$ cat src/rtl/ringbuffer_reader.sv
// Trigger-driven readout of a fixed window from the PMT ring buffer into a valid/ready stream.
// A 4-entry first-word-fall-through FIFO absorbs the ring buffer's 2-cycle read latency.
module ringbuffer_reader #(
  parameter int SIZE        = 12,
  parameter int WIDTH       = 14,
  parameter int PRE_SAMPLES = 16,
  parameter int WINDOW      = 64
) (
  input  logic             clk,
  input  logic             rst,
  input  logic             trig,
  input  logic             wr_strobe,
  input  logic [SIZE-1:0]  waddr,
  output logic [SIZE-1:0]  rb_ain,
  output logic             rb_rd_en,
  input  logic [WIDTH-1:0] rb_dout,
  output logic [WIDTH-1:0] out_data,
  output logic             out_valid,
  input  logic             out_ready,
  output logic             out_last,
  output logic             busy,
  output logic             overrun,
  output logic             trig_dropped
);
  localparam int NUMWORDS = 2 ** SIZE;
  localparam int CW       = SIZE + 3;
  localparam int LAT      = 2;
  localparam int DEPTH    = 4;

  typedef enum logic [1:0] {IDLE, READ, DRAIN} state_t;
  state_t state_reg, state_next;

  logic [SIZE-1:0]  start_reg;
  logic [SIZE:0]    k_reg;
  logic [SIZE:0]    wcnt_reg;
  logic             overrun_reg;
  logic [LAT-1:0]   tag_valid_reg;
  logic [LAT-1:0]   tag_last_reg;

  logic [WIDTH:0]   fifo_mem [DEPTH];
  logic [1:0]       wr_ptr_reg;
  logic [1:0]       rd_ptr_reg;
  logic [2:0]       count_reg;

  logic [CW-1:0]    k_ext;
  logic [CW-1:0]    avail;
  logic [3:0]       occupancy;
  logic             issue;
  logic             issue_last;
  logic             push;
  logic             pop;
  logic [WIDTH:0]   head;

  // Compares run wider than k so PRE_SAMPLES + wcnt can never wrap before the test
  assign k_ext      = CW'(k_reg);
  assign avail      = CW'(PRE_SAMPLES) + CW'(wcnt_reg);
  assign occupancy  = {1'b0, count_reg} + 4'($countones(tag_valid_reg));
  assign issue      = (state_reg == READ) && (k_ext < avail) &&
                      (occupancy < 4'(DEPTH)) && (k_ext < CW'(WINDOW));
  assign issue_last = issue && (k_ext == CW'(WINDOW - 1));
  assign push       = tag_valid_reg[LAT-1];
  assign pop        = out_valid && out_ready;
  assign head       = fifo_mem[rd_ptr_reg];

  assign rb_ain       = start_reg + k_reg[SIZE-1:0];
  assign rb_rd_en     = tag_valid_reg[0];
  assign out_valid    = (count_reg != 3'd0);
  assign out_data     = out_valid ? head[WIDTH-1:0] : '0;
  assign out_last     = out_valid && head[WIDTH];
  assign busy         = (state_reg != IDLE);
  assign overrun      = overrun_reg;
  assign trig_dropped = trig && !rst && busy;

  always_comb begin
    state_next = state_reg;
    case (state_reg)
      IDLE:    if (trig) state_next = READ;
      READ:    if (issue_last) state_next = DRAIN;
      DRAIN:   if (pop && out_last) state_next = IDLE;
      default: state_next = IDLE;
    endcase
  end

  always_ff @(posedge clk) begin
    if (rst) begin
      state_reg   <= IDLE;
      start_reg   <= '0;
      k_reg       <= '0;
      wcnt_reg    <= '0;
      overrun_reg <= 1'b0;
    end else begin
      state_reg <= state_next;
      if (state_reg == IDLE) begin
        if (trig) begin
          start_reg   <= waddr - SIZE'(PRE_SAMPLES);
          k_reg       <= '0;
          wcnt_reg    <= {{SIZE{1'b0}}, wr_strobe};
          overrun_reg <= 1'b0;
        end
      end else begin
        if (wr_strobe && (wcnt_reg != '1)) wcnt_reg <= wcnt_reg + 1'b1;
        if (issue) begin
          k_reg <= k_reg + 1'b1;
          // The writer has lapped this slot at least once since the trigger
          if (avail >= CW'(NUMWORDS) + k_ext) overrun_reg <= 1'b1;
        end
      end
    end
  end

  // Valid/last tags travel alongside each read through the buffer's latency
  always_ff @(posedge clk) begin
    if (rst) begin
      tag_valid_reg <= '0;
      tag_last_reg  <= '0;
    end else begin
      tag_valid_reg <= {tag_valid_reg[LAT-2:0], issue};
      tag_last_reg  <= {tag_last_reg[LAT-2:0], issue_last};
    end
  end

  always_ff @(posedge clk) begin
    if (push) fifo_mem[wr_ptr_reg] <= {tag_last_reg[LAT-1], rb_dout};
  end

  always_ff @(posedge clk) begin
    if (rst) begin
      wr_ptr_reg <= '0;
      rd_ptr_reg <= '0;
      count_reg  <= '0;
    end else begin
      if (push) wr_ptr_reg <= wr_ptr_reg + 1'b1;
      if (pop)  rd_ptr_reg <= rd_ptr_reg + 1'b1;
      count_reg <= count_reg + 3'(push) - 3'(pop);
    end
  end

endmodule

$ cat config.mk
export PLATFORM = asap7
export DESIGN_NAME = ringbuffer_reader
export DESIGN_NICKNAME = d
export VERILOG_FILES = /design/src/rtl/ringbuffer_reader.sv
export SDC_FILE = /design/constraint.sdc
export NUM_CORES = 1
export LEC_CHECK = 0
export BUFFER_PORTS_ARGS = -buffer_cell BUFx2_ASAP7_75t_R
export CELL_PAD_IN_SITES_DETAIL_PLACEMENT = 0
export CELL_PAD_IN_SITES_GLOBAL_PLACEMENT = 2
export CORE_MARGIN = 1
export CORE_UTILIZATION = 42
export CORNER = TC
export DETAILED_ROUTE_END_ITERATION = 8
export PLACE_DENSITY_LB_ADDON = 0.3
export SLEW_MARGIN = 30
export SYNTH_ARGS = -nofsm -noshare
export SYNTH_HDL_FRONTEND = slang
export SYNTH_SLANG_ARGS = --single-unit
$ cat constraint.sdc
# times in ps, capacitances in fF
create_clock -name clk -period 820 [get_ports clk]
set_clock_uncertainty 5 [all_clocks]
set_input_delay 123 -clock clk [delete_from_list [all_inputs] [get_ports clk]]
set_output_delay 123 -clock clk [all_outputs]
set_load 0.5 [all_outputs]
$ cat asap7_excerpts/config.mk
# Some lines of asap7/config.mk
# A value set with ?= is a default, which the design's own settings replace.
export DONT_USE_CELLS          = *x1p*_ASAP7* *xp*_ASAP7*
export DONT_USE_CELLS          += SDF* ICG*
export IO_PLACER_H             ?= M4
export IO_PLACER_V             ?= M5
export PLACE_DENSITY ?= 0.60
export MIN_ROUTING_LAYER       ?= M2
export MIN_CLK_ROUTING_LAYER   ?= M4
export MAX_ROUTING_LAYER       ?= M7
$ cat asap7_excerpts/tech.lef
# Some lines of asap7/lef/asap7_tech_1x_201209.lef
LAYER M1
  TYPE ROUTING ;
  DIRECTION VERTICAL ;
  PITCH 0.036 ;
  WIDTH 0.018 ;
END M1
LAYER M2
  TYPE ROUTING ;
  DIRECTION HORIZONTAL ;
  WIDTH 0.018 ;
  PITCH 0.045 0.036 ;
END M2
LAYER M3
  TYPE ROUTING ;
  DIRECTION VERTICAL ;
  PITCH 0.036 ;
  WIDTH 0.018 ;
END M3
LAYER M4
  TYPE ROUTING ;
  DIRECTION HORIZONTAL ;
  PITCH 0.048 ;
  WIDTH 0.024 ;
END M4
LAYER M5
  TYPE ROUTING ;
  DIRECTION VERTICAL ;
  PITCH 0.048 ;
  WIDTH 0.024 ;
END M5
LAYER M6
  TYPE ROUTING ;
  DIRECTION HORIZONTAL ;
  PITCH 0.064 ;
  WIDTH 0.032 ;
END M6
LAYER M7
  TYPE ROUTING ;
  DIRECTION VERTICAL ;
  PITCH 0.064 ;
  WIDTH 0.032 ;
  TYPE ROUTING ;
  DIRECTION VERTICAL ;
END M7
# Some lines of asap7/lef/asap7sc7p5t_28_R_1x_220121a.lef
SITE asap7sc7p5t
  CLASS CORE ;
  SIZE 0.054 BY 0.270 ;
END asap7sc7p5t
$ cat asap7_excerpts/setRC.tcl
# Some lines of asap7/setRC.tcl
# Resistance in kohm and capacitance in fF, per um of wire. Final timing uses extracted values instead.
set_layer_rc -layer M2 -resistance 4.62311E-02 -capacitance 1.84542E-01
set_layer_rc -layer M3 -resistance 3.63251E-02 -capacitance 1.53955E-01
set_layer_rc -layer M4 -resistance 2.03083E-02 -capacitance 1.89434E-01
set_layer_rc -layer M5 -resistance 1.93005E-02 -capacitance 1.71593E-01
set_layer_rc -layer M6 -resistance 1.18619E-02 -capacitance 1.76146E-01
set_layer_rc -layer M7 -resistance 1.25311E-02 -capacitance 1.47030E-01
set_wire_rc -signal -resistance 3.23151E-02 -capacitance 1.73323E-01
set_wire_rc -clock -resistance 5.13971E-02 -capacitance 1.44549E-01
$ cat asap7_excerpts/cells.lib
/* Parts of the Liberty data used for synthesis and timing (excerpt, values as in the source).
   Cells: for some kinds of gate, the type with the most instances after synthesis of the first run.
   Some cells of the worst setup path after layout of the first run are included. Delay tables are
   given for some arcs of that path. Where several tables fit an arc's edges, the slowest sets its
   delay; tables that set no delay on this path are left out. Units and nominal conditions, the same
   in each file, are given once. Other cells, attributes and tables are omitted. */
/* asap7/lib/NLDM/asap7sc7p5t_AO_RVT_TT_nldm_211120.lib.gz */
library (asap7sc7p5t_AO_RVT_TT_nldm_211120) {
  delay_model : table_lookup;
  capacitive_load_unit (1,ff);
  leakage_power_unit : "1pW";
  time_unit : "1ps";
  voltage_unit : "1V";
  input_threshold_pct_fall : 50;
  input_threshold_pct_rise : 50;
  nom_temperature : 25;
  nom_voltage : 0.7;
  output_threshold_pct_fall : 50;
  output_threshold_pct_rise : 50;
  slew_lower_threshold_pct_fall : 10;
  slew_lower_threshold_pct_rise : 10;
  slew_upper_threshold_pct_fall : 90;
  slew_upper_threshold_pct_rise : 90;
  operating_conditions (PVT_0P7V_25C) {
    process : 1;
    temperature : 25;
    voltage : 0.7;
  }
  cell (AO21x1_ASAP7_75t_R) {
    area : 0.08748;
    leakage_power () {
      value : 121.333;
    }
    pin (Y) {
      direction : output;
      function : "(A1 * A2) + (B)";
      max_capacitance : 46.08;
    }
    pin (A1) {
      direction : input;
      capacitance : 0.556025;
    }
    pin (A2) {
      direction : input;
      capacitance : 0.57002;
    }
    pin (B) {
      direction : input;
      capacitance : 0.570737;
    }
  }
}
/* asap7/lib/NLDM/asap7sc7p5t_INVBUF_RVT_TT_nldm_220122.lib.gz */
library (asap7sc7p5t_INVBUF_RVT_TT_nldm_211120) {
  lu_table_template (delay_template_7x7_x1) {
    variable_1 : input_net_transition;
    variable_2 : total_output_net_capacitance;
  }
  cell (BUFx2_ASAP7_75t_R) {
    area : 0.0729;
    pin (Y) {
      direction : output;
      function : "A";
      max_capacitance : 92.16;
      timing () {
        related_pin : "A";
        timing_sense : positive_unate;
        timing_type : combinational;
        cell_rise (delay_template_7x7_x1) {
          index_1 ("5, 10, 20, 40, 80, 160, 320");
          index_2 ("1.44, 2.88, 5.76, 11.52, 23.04, 46.08, 92.16");
          values ( \
            "17.1391, 20.4947, 26.5415, 38.1179, 60.9729, 106.576, 197.685", \
            "18.9382, 22.2233, 28.3809, 39.8884, 62.7182, 108.327, 199.436", \
            "22.2077, 25.515, 31.5351, 43.0399, 65.9169, 111.526, 202.637", \
            "27.6291, 31.04, 37.1229, 48.6769, 71.4952, 117.088, 208.215", \
            "34.9755, 38.488, 44.615, 56.2311, 79.1033, 124.755, 215.846", \
            "44.65, 48.4698, 54.6971, 66.3408, 89.2373, 135.164, 226.117", \
            "56.8816, 61.3067, 67.9985, 79.7046, 102.412, 148.057, 239.265" \
          );
        }
      }
    }
    pin (A) {
      direction : input;
      capacitance : 0.534279;
    }
  }
  cell (INVx1_ASAP7_75t_R) {
    area : 0.04374;
    leakage_power () {
      value : 51.1588;
    }
    pin (Y) {
      direction : output;
      function : "!A";
      max_capacitance : 46.08;
    }
    pin (A) {
      direction : input;
      capacitance : 0.619928;
    }
  }
}
/* asap7/lib/NLDM/asap7sc7p5t_SEQ_RVT_TT_nldm_220123.lib */
library (asap7sc7p5t_SEQ_RVT_TT_nldm_220123) {
  cell (DFFHQNx1_ASAP7_75t_R) {
    area : 0.2916;
    leakage_power () {
      value : 229.737;
    }
    pin (QN) {
      direction : output;
      function : "IQN";
      max_capacitance : 46.08;
    }
    pin (CLK) {
      direction : input;
      capacitance : 0.474736;
    }
    pin (D) {
      direction : input;
      capacitance : 0.558822;
    }
    ff (IQN,IQNN) {
      clocked_on : "CLK";
      next_state : "!D";
    }
  }
}
/* asap7/lib/NLDM/asap7sc7p5t_SIMPLE_RVT_TT_nldm_211120.lib.gz */
library (asap7sc7p5t_SIMPLE_RVT_TT_nldm_211120) {
  lu_table_template (delay_template_7x7_x1) {
    variable_1 : input_net_transition;
    variable_2 : total_output_net_capacitance;
  }
  cell (FAx1_ASAP7_75t_R) {
    area : 0.20412;
    pin (CON) {
      direction : output;
      function : "(!A * !B) + (!A * !CI) + (!B * !CI)";
      max_capacitance : 46.08;
      timing () {
        related_pin : "B";
        timing_sense : negative_unate;
        timing_type : combinational;
        when : "(A * !CI)";
        cell_fall (delay_template_7x7_x1) {
          index_1 ("5, 10, 20, 40, 80, 160, 320");
          index_2 ("0.72, 1.44, 2.88, 5.76, 11.52, 23.04, 46.08");
          values ( \
            "15.7231, 19.987, 28.323, 44.902, 77.5839, 142.936, 273.584", \
            "17.213, 21.5257, 29.8683, 46.3445, 79.1038, 144.464, 275.067", \
            "20.4718, 24.7767, 33.1976, 49.7263, 82.5857, 147.902, 278.431", \
            "26.1427, 31.0518, 39.6323, 56.3047, 89.08, 154.502, 285.005", \
            "34.0301, 40.6195, 51.7009, 69.926, 102.826, 168.187, 298.465", \
            "44.0938, 53.0143, 67.971, 91.7426, 129.305, 194.483, 325.21", \
            "56.9981, 68.8583, 88.4316, 121.075, 171.821, 248.868, 379.716" \
          );
        }
      }
    }
    pin (SN) {
      direction : output;
      function : "(A * B * !CI) + (A * !B * CI) + (!A * B * CI) + (!A * !B * !CI)";
      max_capacitance : 46.08;
    }
    pin (A) {
      direction : input;
      capacitance : 1.82696;
    }
    pin (B) {
      direction : input;
      capacitance : 1.99671;
    }
    pin (CI) {
      direction : input;
      capacitance : 1.49446;
    }
  }
  cell (NAND2x1_ASAP7_75t_R) {
    area : 0.08748;
    leakage_power () {
      value : 91.2355;
    }
    pin (Y) {
      direction : output;
      function : "(!A) + (!B)";
      max_capacitance : 46.08;
    }
    pin (A) {
      direction : input;
      capacitance : 0.990183;
    }
    pin (B) {
      direction : input;
      capacitance : 0.990331;
    }
  }
  cell (XNOR2x2_ASAP7_75t_R) {
    area : 0.16038;
    pin (Y) {
      direction : output;
      function : "(A * B) + (!A * !B)";
      max_capacitance : 92.16;
      timing () {
        related_pin : "B";
        timing_sense : negative_unate;
        timing_type : combinational;
        when : "!A";
        cell_rise (delay_template_7x7_x1) {
          index_1 ("5, 10, 20, 40, 80, 160, 320");
          index_2 ("1.44, 2.88, 5.76, 11.52, 23.04, 46.08, 92.16");
          values ( \
            "28.2009, 31.5034, 37.5101, 49.0756, 71.9245, 117.524, 208.631", \
            "29.7374, 33.0178, 39.0257, 50.5758, 73.4686, 119.048, 210.176", \
            "32.7222, 36.0274, 42.0367, 53.5888, 76.4557, 122.054, 213.177", \
            "37.669, 40.9712, 46.978, 58.5278, 81.3783, 126.973, 218.096", \
            "44.5061, 47.8157, 53.7842, 65.2982, 88.2336, 133.836, 224.96", \
            "53.7529, 57.0743, 63.1054, 74.6642, 97.5038, 143.118, 234.351", \
            "66.361, 69.7337, 75.8047, 87.4162, 110.3, 156.066, 247.003" \
          );
        }
      }
    }
    pin (A) {
      direction : input;
      capacitance : 0.972655;
    }
    pin (B) {
      direction : input;
      capacitance : 0.940348;
    }
  }
}
# Word-level counts from Yosys, hierarchy flattened

Memory sizes are Yosys's and may differ from the RTL's. A register that Yosys moved wholly into a read port is not among the register bits.
Index checks and enable logic that the tools add are counted.

Magnitude comparators: 4
Eq/ne operators: 7
Reduce and logical (&&, ||, !) cells: 22
Multiplexer cells: 19
Add/sub/neg operators: 12

Operators with widths:

| cell                     | number |
|---|---|
| $mux W13                 | 6 |
| $add A13 B1 Y13 const B  | 2 |
| $add A13 B13 Y14 const A | 1 |
| $add A5 B13 Y14 const A  | 1 |
| $ge A14 B14 Y1           | 1 |
| $lt A13 B14 Y1           | 1 |
| $mux W14                 | 1 |
| $eq A13 B6 Y1 const B    | 1 |
| $lt A13 B7 Y1 const B    | 1 |
| $ne A13 B13 Y1 const B   | 1 |
| $add A12 B12 Y12         | 1 |
| $sub A12 B5 Y12 const B  | 1 |
| $logic_and A1 B1 Y1      | 10 |
| $mux W2                  | 5 |
| $reduce_bool A2 Y1       | 4 |
| $mux W1                  | 6 |
| $ne A2 B2 Y1 const B     | 3 |
| $pmux W2 S3              | 1 |
| $reduce_and A2 Y1        | 3 |
| $reduce_and A3 Y1        | 2 |
| $add A2 B1 Y2 const B    | 2 |
| $add A3 B2 Y4            | 1 |
| $lt A4 B3 Y1 const B     | 1 |
| $add A3 B1 Y3            | 1 |
| other kinds (7)          | 7 |

Output and inout bits: 32
Flip-flop bits (word level): 52
RAM bits: 60
Memories: 1

Memories:

| memory   | depth | bits a word | rd ports | clocked after memory_dff | wr ports | line | RTL |
|---|---|---|---|---|---|---|---|
| fifo_mem | 4     | 15          | 1        | 1                        | 1        | 40   | `logic [WIDTH:0] fifo_mem [DEPTH];` |

# Logic depth before layout (Yosys ltp)

Gate-level depths: netlist of the first run.

Word-level depth: 8
Gate-level depth with buffers: 15
Gate-level depth less buffers: 15

# Least setup slack after synthesis of the first run

Ideal clock, no wire load.

Path type: reg-to-output
Start: reg k_reg[1]
End: out rb_ain[11]
Path slack: 251.9 ps
Path buffers: 0
Required time: 692.0 ps
Data arrival time: 440.1 ps
Stages on the path, launching flop included: 16
Path through: DFFHQNx1 INVx1 FAx1 INVx1 FAx1 INVx1 FAx1 INVx1 FAx1 MAJx2 MAJx2 MAJx2 MAJx2 MAJx2 MAJx2 XNOR2x2

Cells in the longest elaborated chain, start to end: 1

RTL lines:

| element                | line | RTL |
|---|---|---|
| start, declared        | 34   | `logic [SIZE:0] k_reg;` |
| start signal, assigned | 103  | `k_reg <= k_reg + 1'b1;` |
| $add A12 B12 Y12       | 65   | `assign rb_ain = start_reg + k_reg[SIZE-1:0];` |
| end, declared          | 14   | `output logic [SIZE-1:0] rb_ain,` |

No other way between the ends.

# Worst setup path in the final report of the first run

Same ends and word-level chain as after synthesis.

# Cells and area after synthesis of the first run, for the excerpt's cell types

Cells by type:

| cell                          | number | area of all instances (um2) |
|---|---|---|
| DFFHQNx1                      | 114    | 33.242 |
| INVx1                         | 87     | 3.805 |
| AO21x1                        | 76     | 6.648 |
| NAND2x1                       | 62     | 5.424 |
| BUFx2                         | 41     | 2.989 |
| XNOR2x2                       | 18     | 2.887 |
| FAx1                          | 6      | 1.225 |
| types not in the excerpt (32) | 311    | 33.753 |
| total                         | 715    | 89.973 |

# Slew, load and delay along the final worst setup path of the first run

With extracted wires. A load is pins plus wire; the timer also models wire resistance, so a delay can differ from the table's value at that load.

Path type: reg-to-output
Clock arrival at the launching flip-flop: 82.4 ps

Arcs:

| cell     | arc     | edges      | input wire delay (ps) | input transition (ps) | fanout | load capacitance (fF) | arc delay (ps) |
|---|---|---|---|---|---|---|---|
| DFFHQNx1 | CLK->QN | rise->fall | 0.0                   | 14.8                  | 6      | 3.99                  | 66.9 |
| INVx1    | A->Y    | fall->rise | 0.2                   | 43.5                  | 5      | 4.81                  | 37.1 |
| FAx1     | B->CON  | rise->fall | 0.2                   | 51.2                  | 1      | 0.67                  | 28.0 |
| INVx1    | A->Y    | fall->rise | 0.0                   | 30.0                  | 1      | 1.56                  | 18.5 |
| FAx1     | CI->CON | rise->fall | 0.1                   | 21.5                  | 1      | 0.69                  | 19.1 |
| INVx1    | A->Y    | fall->rise | 0.0                   | 29.6                  | 1      | 1.60                  | 18.6 |
| FAx1     | CI->CON | rise->fall | 0.1                   | 21.7                  | 1      | 0.74                  | 19.5 |
| INVx1    | A->Y    | fall->rise | 0.0                   | 28.0                  | 1      | 1.83                  | 19.1 |
| FAx1     | CI->CON | rise->fall | 0.2                   | 23.3                  | 2      | 1.70                  | 25.8 |
| MAJx2    | C->Y    | fall->fall | 0.1                   | 46.5                  | 1      | 1.09                  | 37.2 |
| MAJx2    | C->Y    | fall->fall | 0.1                   | 11.4                  | 2      | 2.18                  | 30.9 |
| MAJx2    | C->Y    | fall->fall | 0.2                   | 16.5                  | 1      | 1.28                  | 30.2 |
| MAJx2    | C->Y    | fall->fall | 0.2                   | 12.7                  | 2      | 2.07                  | 31.0 |
| MAJx2    | C->Y    | fall->fall | 0.1                   | 16.1                  | 1      | 1.10                  | 29.6 |
| MAJx2    | C->Y    | fall->fall | 0.1                   | 12.7                  | 1      | 0.99                  | 28.4 |
| XNOR2x2  | B->Y    | fall->rise | 0.1                   | 11.6                  | 1      | 0.84                  | 28.8 |
| BUFx2    | A->Y    | rise->rise | 0.1                   | 9.8                   | 1      | 0.73                  | 17.2 |

Data arrival time: 570.3 ps
Required time: 692.0 ps
Path slack: 121.7 ps

==> results of run 1 <==
report_power, final:
| group | internal (uW) | switching, uW |
|---|---|---|
| clock | 119 | 81.1 |
| combinational | 84.3 | 54.6 |
| sequential | 200 | 24.7 |
cells in the mapped netlist (all sizes together):
| master | n |
|---|---|
| AND2 | 20 |
| AND3 | 24 |
| AND4 | 3 |
| AND5 | 2 |
| AO21 | 76 |
| AO22 | 5 |
| AO221 | 2 |
| AO31 | 1 |
| AO32 | 6 |
| AOI21 | 11 |
| AOI211 | 3 |
| AOI22 | 2 |
| BUF | 43 |
| DFFHQN | 114 |
| FA | 6 |
| INV | 87 |
| MAJ | 15 |
| NAND2 | 62 |
| NAND3 | 3 |
| NOR2 | 58 |
| NOR3 | 2 |
| OA21 | 42 |
| OA211 | 47 |
| OA22 | 1 |
| OA31 | 2 |
| OAI21 | 7 |
| OAI22 | 1 |
| OR2 | 12 |
| OR3 | 16 |
| OR4 | 6 |
| OR5 | 3 |
| XNOR2 | 19 |
| XOR2 | 14 |
worst max-delay path, delay by kind of cell (launching register included):
kind | cells | cell delay, ps
flip-flops | 1 | 67
XOR/XNOR | 1 | 29
buffers and inverters | 5 | 111
adder cells (fa/ha/maj) | 10 | 280
metal layers:
metal	vias to the layer above	track usage, %
M1	2475	-
M2	3381	17.63
M3	203	16.65
M4	41	2.270
M5	0	2.219
M6	0	0
M7	-	0
worst max path at each step:
stage / from / end / slack [ps] / depth (start not counted)
floorplan: k_reg[1] / rb_ain[11] / 252 / 15
global placement: k_reg[1] / rb_ain[10] / 213 / 16
detailed placement: k_reg[1] / rb_ain[10] / 209 / 16
CTS: k_reg[1] / rb_ain[10] / 118 / 16
global route: k_reg[1] / rb_ain[10] / 93 / 16
finish: k_reg[1] / rb_ain[11] / 122 / 16
metrics by stage:
stage / total power (uW) / setup WS [ps] / instance area (sq um) / cells / utilization (%)
2_1_floorplan: 340.4 / 251.9 / 89.97 / 715 / -
3_3_place_gp: 369.1 / 212.9 / 94.67 / 844 / 45.37
3_5_place_dp: 370.2 / 209.4 / 94.68 / 844 / 45.38
4_1_cts: 568.0 / 118.3 / 100.4 / 876 / 48.11
5_1_grt: 581.4 / 92.79 / 100.4 / 876 / 48.11
6_report: 564.2 / 121.7 / 100.4 / 876 / 48.11
area by class of cell:
type                            instances  share of cell area, %
Sequential cell                       114                  33.14
Tap cell                              106                  3.079
Timing Repair Buffer                   66                  4.851
Inverter                               87                  3.791
Clock buffer                           22                  4.430
Clock inverter                         10                  1.249
Multi-Input combinational cell        471                  49.46
cell families (layout without fill, tap and decap cells):
group,count (synthesis),after routing
compound gates,206,206
xor+xnor,33,33
fa+ha+maj,21,21
buf+inv,130,185
flops,114,114
simple gates,211,211
==> impl_metrics.tcl, run 1 <==
set metrics [dict create \
    multi_input_area_sq_um 49.64 \
    mostFrequentLayoutCell "DFFHQNx1" \
    post_drt_wl_per_cell_um 2.049 \
    cp.arrival_ps 570 \
    numCtsBuffers 17 \
    cts-resized-gates 0 \
    die_w_um 16.64 \
    route.m3.wl_um 908 \
    ys_ff_latch 114 \
    grt_pass1_wl_mm 2.904 \
    fin_nets 794 \
    die_y_um 16.64 \
    synth_xor_area_share_pct 5.899 \
    path_clk_slew_ps 15 \
    worst_pin_slew_ps 216.6 \
    synth-simple-area-share_pct 21.33 \
    reg2reg_depth 8 \
    gp_congestion 0.5295 \
    dr.pass1.iters 4 \
    hold_violations 0 \
    cp-end-kind "output port" \
    critPathMaxStageDelay_ps 67 \
    drt_iter0_markers 177 \
    ios 63 \
    htreeDepth 4 \
    synth.cell_area_sq_um 89.97 \
    yosysSeqAreaShare_pct 36.95 \
    largest_reg_flops 60 \
    cp_max_fo 6 \
    slew_viol_final 0 \
    syn2layout_area_growth_pct 11.57 \
    grt_usage_pct 7.988 \
    clk_latency_ps 83 \
    clk_path_buf_depth 2 \
    max_cap_viol_count 0 \
    std_cell_rows 53 \
    synth.distinct_cells 39 \
    holdPathEnd "tag_last_reg[1]" \
    drc 0 \
    hold-worst-slack_ps 41.21 \
    yosysWarnings 1 \
    required_ps 692 \
    peakVddDrop_mv 1.277 \
    rrSetupSlack_ps 370 \
    hpwlAfterDp_mm 1.239 \
    cts_setup_buffers 0 \
    design.die.area_sq_um 276.8 \
    antenna_cells 0 \
    first_global_vias 5920 \
    synth_comb_area_leader "compound AO/OA/AOI/OAI gates" \
    fillers 1096 \
    min_period_ps 698.3 \
    regToRegStartpoint "wcnt_reg[5]" \
    outcome "finished, final reports clean" \
    vias_per_cell 6.963 \
    clockRootBuffer "BUFx4" \
    synth_top_cell_area_share_pct 36.95 \
    layout-drive-gt1-share_pct 35.71 \
    min_path_type "reg2reg" \
    slowest_stage "DFFHQNx1" \
    num_vias 6100 \
    period_share_pct 85.16 \
    seq_area_sq_um 33.27 \
    finalSetupTns_ps 0 \
    min_path_cells 1 \
    cpMostUsedCell "MAJx2" \
    leakage_uw 0.09606 \
    gr-total-overflow 0 \
    rsz0062_at_grt "no" \
    ctsHoldBuffers 0 \
    core-area_sq_um 208.6 \
    hp-start "tag_last_reg[0]" \
    synth_area_leaders "DFFHQNx1 (37%), AO21x1 (7.4%), OA211x2 (6.1%)" \
    avgSynthCellArea_sq_um 0.1258 \
    synthAdderAreaFrac_pct 3.549 \
    grt_max_degree 59 \
    power_per_cell_area_nw_per_um2 5620 \
    synth_area_leader_cell "DFFHQNx1" \
    cts_tree "done" \
    port_buffers 62 \
    mostFrequentLayoutCells "DFFHQNx1 (113), INVx1 (87), AO21x1 (76)" \
    start_kind "register" \
    setup_viol 0 \
    cts.sinks 114 \
    path_cells "INVx1 > FAx1 > INVx1 > FAx1 > INVx1 > FAx1 > INVx1 > FAx1 > MAJx2 > MAJx2 > MAJx2 > MAJx2 > MAJx2 > MAJx2 > XNOR2x2 > BUFx2" \
    drtAntennaViolNets 0 \
    m2_length_um 737 \
    rr_endpoint "wcnt_reg[8]" \
    initial_core_util_pct 43.12 \
    critPathKind "reg2out" \
    synth-compound-area-share_pct 24.40 \
    syn_nets 752 \
    top_layer_used "M5" \
    syn_inst 715 \
    m4_length_um 106 \
    wl_mm 1.795 \
    max_freq_ghz 1.432 \
    slew_headroom_pct 32.31 \
]
Note: power is estimated with default switching activity, not from simulation.
==> run 2, diff against run 1 <==
CTS_BUF_LIST = BUFx16f_ASAP7_75t_R   (was not set)
==> run 2 against run 1 <==
Effect of this change: final cell count is the same; clock power grew 24%; register-to-register slack is essentially flat; combinational power is essentially flat; non-clock buffer count is the same; utilization grew 0.75 points; clock-buffer cell count shrank 4; global-route usage grew 0.087 points; sequential share of layout area shrank 0.51 points; first-iteration DRC count shrank 10%; total power grew 9.1%; cell area grew 1.6%; highest routed layer unchanged.
==> impl_metrics.tcl, run 2 (synthesis results as in run 1) <==
set metrics [dict create \
    start_kind "register" \
    clk_path_buf_depth 2 \
    dr.pass1.iters 3 \
    core-area_sq_um 208.6 \
    design.die.area_sq_um 276.8 \
    cp_max_fo 6 \
    layout-drive-gt1-share_pct 35.71 \
    peakVddDrop_mv 2.236 \
    post_drt_wl_per_cell_um 2.062 \
    min_period_ps 672.3 \
    vias_per_cell 6.945 \
    die_y_um 16.64 \
    fillers 1088 \
    leakage_uw 0.09884 \
    drtAntennaViolNets 0 \
    max_freq_ghz 1.487 \
    final_util_pct 48.86 \
    largest_reg_flops 60 \
    mostFrequentLayoutCells "DFFHQNx1 (113), INVx1 (87), AO21x1 (76)" \
    outcome "finished, final reports clean" \
    cts_setup_buffers 0 \
    gp_congestion 0.5295 \
    critPathKind "reg2out" \
    hold-worst-slack_ps 40.67 \
    max_cap_viol_count 0 \
    cts.sinks 114 \
    fin_ws_ps 147.7 \
    crit_family "adder cells" \
    path_cells "INVx1 > FAx1 > INVx1 > FAx1 > INVx1 > FAx1 > INVx1 > FAx1 > INVx1 > FAx1 > MAJx2 > MAJx2 > MAJx2 > MAJx2 > XNOR2x2 > BUFx2" \
    cts_tree "done" \
    grt_pass1_wl_mm 2.922 \
    port_buffers 62 \
    worst_pin_slew_ps 213.0 \
    num_vias 6084 \
    required_ps 692 \
    clockRootBuffer "BUFx16f" \
    power_per_cell_area_nw_per_um2 6035 \
    antenna_cells 0 \
    drt_iter0_markers 159 \
    hpwlAfterDp_mm 1.239 \
    fin_nets 794 \
    finalSetupTns_ps 0 \
    cp_num_buf_inv 6 \
    htreeDepth 4 \
    cts-resized-gates 0 \
    hold_violations 0 \
    initial_core_util_pct 43.12 \
    mostFrequentLayoutCell "DFFHQNx1" \
    slew_headroom_pct 33.43 \
    wl_mm 1.806 \
    critPathMaxStageDelay_ps 67 \
    std_cell_rows 53 \
    clk_latency_ps 59 \
    numCtsBuffers 17 \
    grt_max_degree 59 \
    grt_usage_pct 8.075 \
    ios 63 \
    period_share_pct 81.99 \
    setup_viol 0 \
    drc 0 \
    cp.arrival_ps 544 \
    syn2layout_area_growth_pct 13.30 \
    cp-end-kind "output port" \
    dp_slack_ps 209.4 \
    gr-total-overflow 0 \
    die_w_um 16.64 \
    path_clk_slew_ps 11 \
    first_global_vias 5959 \
    slew_viol_final 0 \
    ctsHoldBuffers 0 \
    min_path_type "reg2reg" \
    slowest_stage "DFFHQNx1" \
    rsz0062_at_grt "no" \
]
[run 2: routing by layer]
layer / up-vias / routed length (um) / GRT usage, %
M7: - / 0 / 0
M6: 0 / 0 / 0
M5: 0 / 45 / 2.393
M4: 46 / 107 / 2.354
M3: 200 / 920 / 16.86
M2: 3363 / 733 / 17.61
M1: 2475 / - / -
[run 2: where the power goes]
group / total, uW / internal [uW] / switching [uW]
Combinational: 139 / 84.3 / 54.8
Sequential: 226 / 201 / 24.7
Clock: 250 / 158 / 92.0
Total: 615 / 444 / 171
[run 2: final timing paths]
kind,cells after the start,from,slack (ps),end
worst max-delay path,16,k_reg[1],148,rb_ain[10]
worst max register to register,8,wcnt_reg[5],371,wcnt_reg[8]
worst min-delay path,1,tag_last_reg[0],41,tag_last_reg[1]
worst min register to register,1,tag_last_reg[0],41,tag_last_reg[1]
[run 2: cell type report]
type                       instances  area, sq um  area share, %
multi-input combinational        471        49.64          48.70
sequential                       114        33.27          32.64
clock buffer                      18        5.774          5.664
timing repair buffer              66        4.870          4.777
inverter                          87        3.805          3.733
tap                              106        3.091          3.032
clock inverter                    14        1.487          1.459
[run 2: metrics by stage]
step	instance area, sq um	cells	power (uW)
after floorplan	89.97	715	340.4
after global placement	94.67	844	369.1
after detailed placement	94.68	844	370.2
after CTS	101.9	876	618.9
after global routing	101.9	876	633.3
final	101.9	876	615.3
[run 2: worst reg2reg max path, stage delays in order, from the launching register on]
cell and delay [ps]:
DFFHQNx1 83, OR5x1 76, OR4x2 65, OA211x2 42, NOR2x2 18, OR5x2 43, NOR3x1 42, AND5x1 47
AO21x1 22
==> run 3, diff against run 2 <==
ABC_AREA = 1   (was not set)
CORE_UTILIZATION = 40   (was 42)
clock period = 650 ps   (was 820 ps; I/O delays follow)
==> run 3 against run 2 <==
Effect of this change: critical path depth is 2 higher; clock power increased by 27%; via count up 1.7%; worst setup slack worse by 120 ps; global-route usage decreased by 0.65 points; sequential share of layout area decreased by 1.2 points; cell area grew 3.9%; synthesized area up 3.2%.
==> impl_metrics.tcl, run 3 <==
set metrics [dict create \
    cp.arrival_ps 518 \
    syn_nets 775 \
    synth.most_common_cell "AO21x1" \
    synth.cell_area_sq_um 92.85 \
    worst-path-stages 18 \
    ios 63 \
    start_kind "register" \
    dp_slack_ps 68.60 \
    finalPower_uw 772.5 \
    slew_headroom_pct 48.84 \
    std_cell_rows 56 \
    leakage_uw 0.1003 \
    fin_ws_ps 29.06 \
    rsz0062_at_grt "no" \
    m4_length_um 102 \
    clk_path_buf_depth 2 \
    power.switching_uw 213.4 \
    numCtsBuffers 17 \
    gr-total-overflow 0 \
    syn_inst 738 \
    drc 0 \
    min_path_type "reg2reg" \
    power_per_cell_area_nw_per_um2 7294 \
    finalSetupTns_ps 0 \
    outcome "finished, final reports clean" \
    synthArstFlopShare_pct 0 \
    synth_top_cell_area_share_pct 35.80 \
    synth_area_leaders "DFFHQNx1 (36%), AO21x1 (12%), NOR2x1 (8.3%)" \
    cts_tree "done" \
    crit_family "buffers and inverters" \
    initial_core_util_pct 40.47 \
    clkPwrFrac_pct 41.0 \
    syn2layout_area_growth_pct 14.07 \
    fin_nets 828 \
    critPathKind "reg2out" \
    vias_per_cell 6.763 \
    power.internal_uw 559.0 \
    layout-drive-gt1-share_pct 26.03 \
    max_freq_ghz 1.610 \
    route.m3.wl_um 807 \
    grt_pass1_wl_mm 2.859 \
    hold_violations 0 \
    gp_congestion 0.5599 \
    peakVddDrop_mv 2.988 \
    htreeDepth 4 \
    max_cap_viol_count 0 \
    ys.flop_type "DFFHQNx1" \
    wl_mm 1.765 \
    path_cells "NOR2x1 > FAx1 > INVx1 > FAx1 > INVx1 > FAx1 > INVx1 > FAx1 > INVx1 > FAx1 > INVx1 > AO221x1 > OA21x2 > NAND2x1 > OA211x2 > AO21x1 > XOR2x2 > BUFx3" \
    port_buffers 62 \
    synth.distinct_cells 37 \
    p_comb_share_pct 23.8 \
    core-area_sq_um 229.4 \
    crit_start "k_reg[0]" \
    post_drt_wl_per_cell_um 1.929 \
    grt_max_degree 32 \
    dr.pass1.iters 2 \
    grt_usage_pct 7.421 \
    first_global_vias 5907 \
    antenna_cells 0 \
    mostFrequentLayoutCell "AO21x1" \
    clk_latency_ps 64 \
    regToRegStartpoint "wcnt_reg[4]" \
    hold-worst-slack_ps 44.76 \
    setup_viol 0 \
    m2_length_um 804 \
    avgSynthCellArea_sq_um 0.1258 \
    hp-start "tag_last_reg[0]" \
    die_w_um 17.24 \
    yosysWarnings 1 \
    yosysSeqAreaShare_pct 35.80 \
    drt_iter0_markers 115 \
    period_share_pct 95.53 \
    stdcell_count 915 \
    slew_viol_final 0 \
    path_clk_slew_ps 11 \
    hpwlAfterDp_mm 1.230 \
    ys_ff_latch 114 \
    required_ps 548 \
    die_y_um 17.24 \
    reg2reg_depth 10 \
    drtAntennaViolNets 0 \
    p_seq_share_pct 35.2 \
    fillers 1154 \
    cp-end-kind "output port" \
    slowest_stage "DFFHQNx2" \
    placed_cells_incl_taps 879 \
    cts.sinks 114 \
    num_vias 6188 \
    critPathMaxStageDelay_ps 67 \
    synth_area_leader_cell "DFFHQNx1" \
    mostFrequentLayoutCells "AO21x1 (123), DFFHQNx1 (113), NOR2x1 (88)" \
    min_period_ps 620.9 \
    design.die.area_sq_um 297.0 \
    cp_num_buf_inv 6 \
    min_path_cells 1 \
    cp_max_fo 4 \
    synth_commonest_cells "AO21x1 (123), DFFHQNx1 (114), NOR2x1 (88), INVx1 (75), AOI21x1 (57)" \
    switching_share_pct 27.62 \
    clockRootBuffer "BUFx16f" \
    worst_pin_slew_ps 163.7 \
    largest_reg_flops 60 \
]
-- run 3: metrics by stage --
step	utilization [%]	cell area, sq um
2_1_floorplan	-	92.85
3_3_place_gp	42.72	98.02
3_5_place_dp	42.85	98.31
4_1_cts	45.96	105.4
5_1_grt	46.16	105.9
6_report	46.16	105.9
-- run 3: final timing paths --
path	slack, ps	to
max reg2reg	170	k_reg[11]
min reg2reg	45	tag_last_reg[1]
max	29	rb_ain[10]
min	45	tag_last_reg[1]
-- run 3: kinds of logic after synthesis --
logic type	synth area share, %
buffers and inverters	7.443
AO/OA/AOI/OAI	29.57
AND/OR/NAND/NOR	20.35
XOR/XNOR	4.664
adder cells (fa/ha/maj)	2.167
flip-flops	35.80
-- run 3: final cells by class --
cell class | count | area (sq um) | area share [%]
Tap cell | 112 | 3.266 | 3.084
Timing Repair Buffer | 80 | 6.226 | 5.878
Multi-Input combinational cell | 502 | 52.69 | 49.75
Sequential cell | 114 | 33.26 | 31.40
Clock buffer | 20 | 6.415 | 6.057
Clock inverter | 11 | 0.6998 | 0.6608
Inverter | 76 | 3.353 | 3.166
-- run 3: per-layer routing --
layer | vias up | GRT usage (%) | share of wire [%]
M7 | - | 0 | 0
M6 | 0 | 0 | 0
M5 | 0 | 2.422 | 2.9
M4 | 58 | 2.105 | 5.8
M3 | 223 | 13.67 | 46
M2 | 3369 | 18.24 | 46
M1 | 2538 | - | -
-- run 3: power by group through the flow --
stage / logic (uW) / registers [uW] / clock network (uW)
finish: 184 / 272 / 317
floorplan: 145 / 273 / 0
global route: 194 / 273 / 329
detailed placement: 184 / 277 / 0
CTS: 185 / 272 / 321
global placement: 181 / 277 / 0
-- run 3: timing repair --
| action | 4_1_cts | 5_1_grt |
|---|---|---|
| gates cloned | 0 | 0 |
| setup buffers | 0 | 5 |
| pin swaps | 0 | 1 |
| setup endpoints to repair | 1 | 1 |
| endpoints found under the hold margin | 0 | 0 |
| hold buffers | 0 | 0 |
| resized for setup | 1 | 2 |
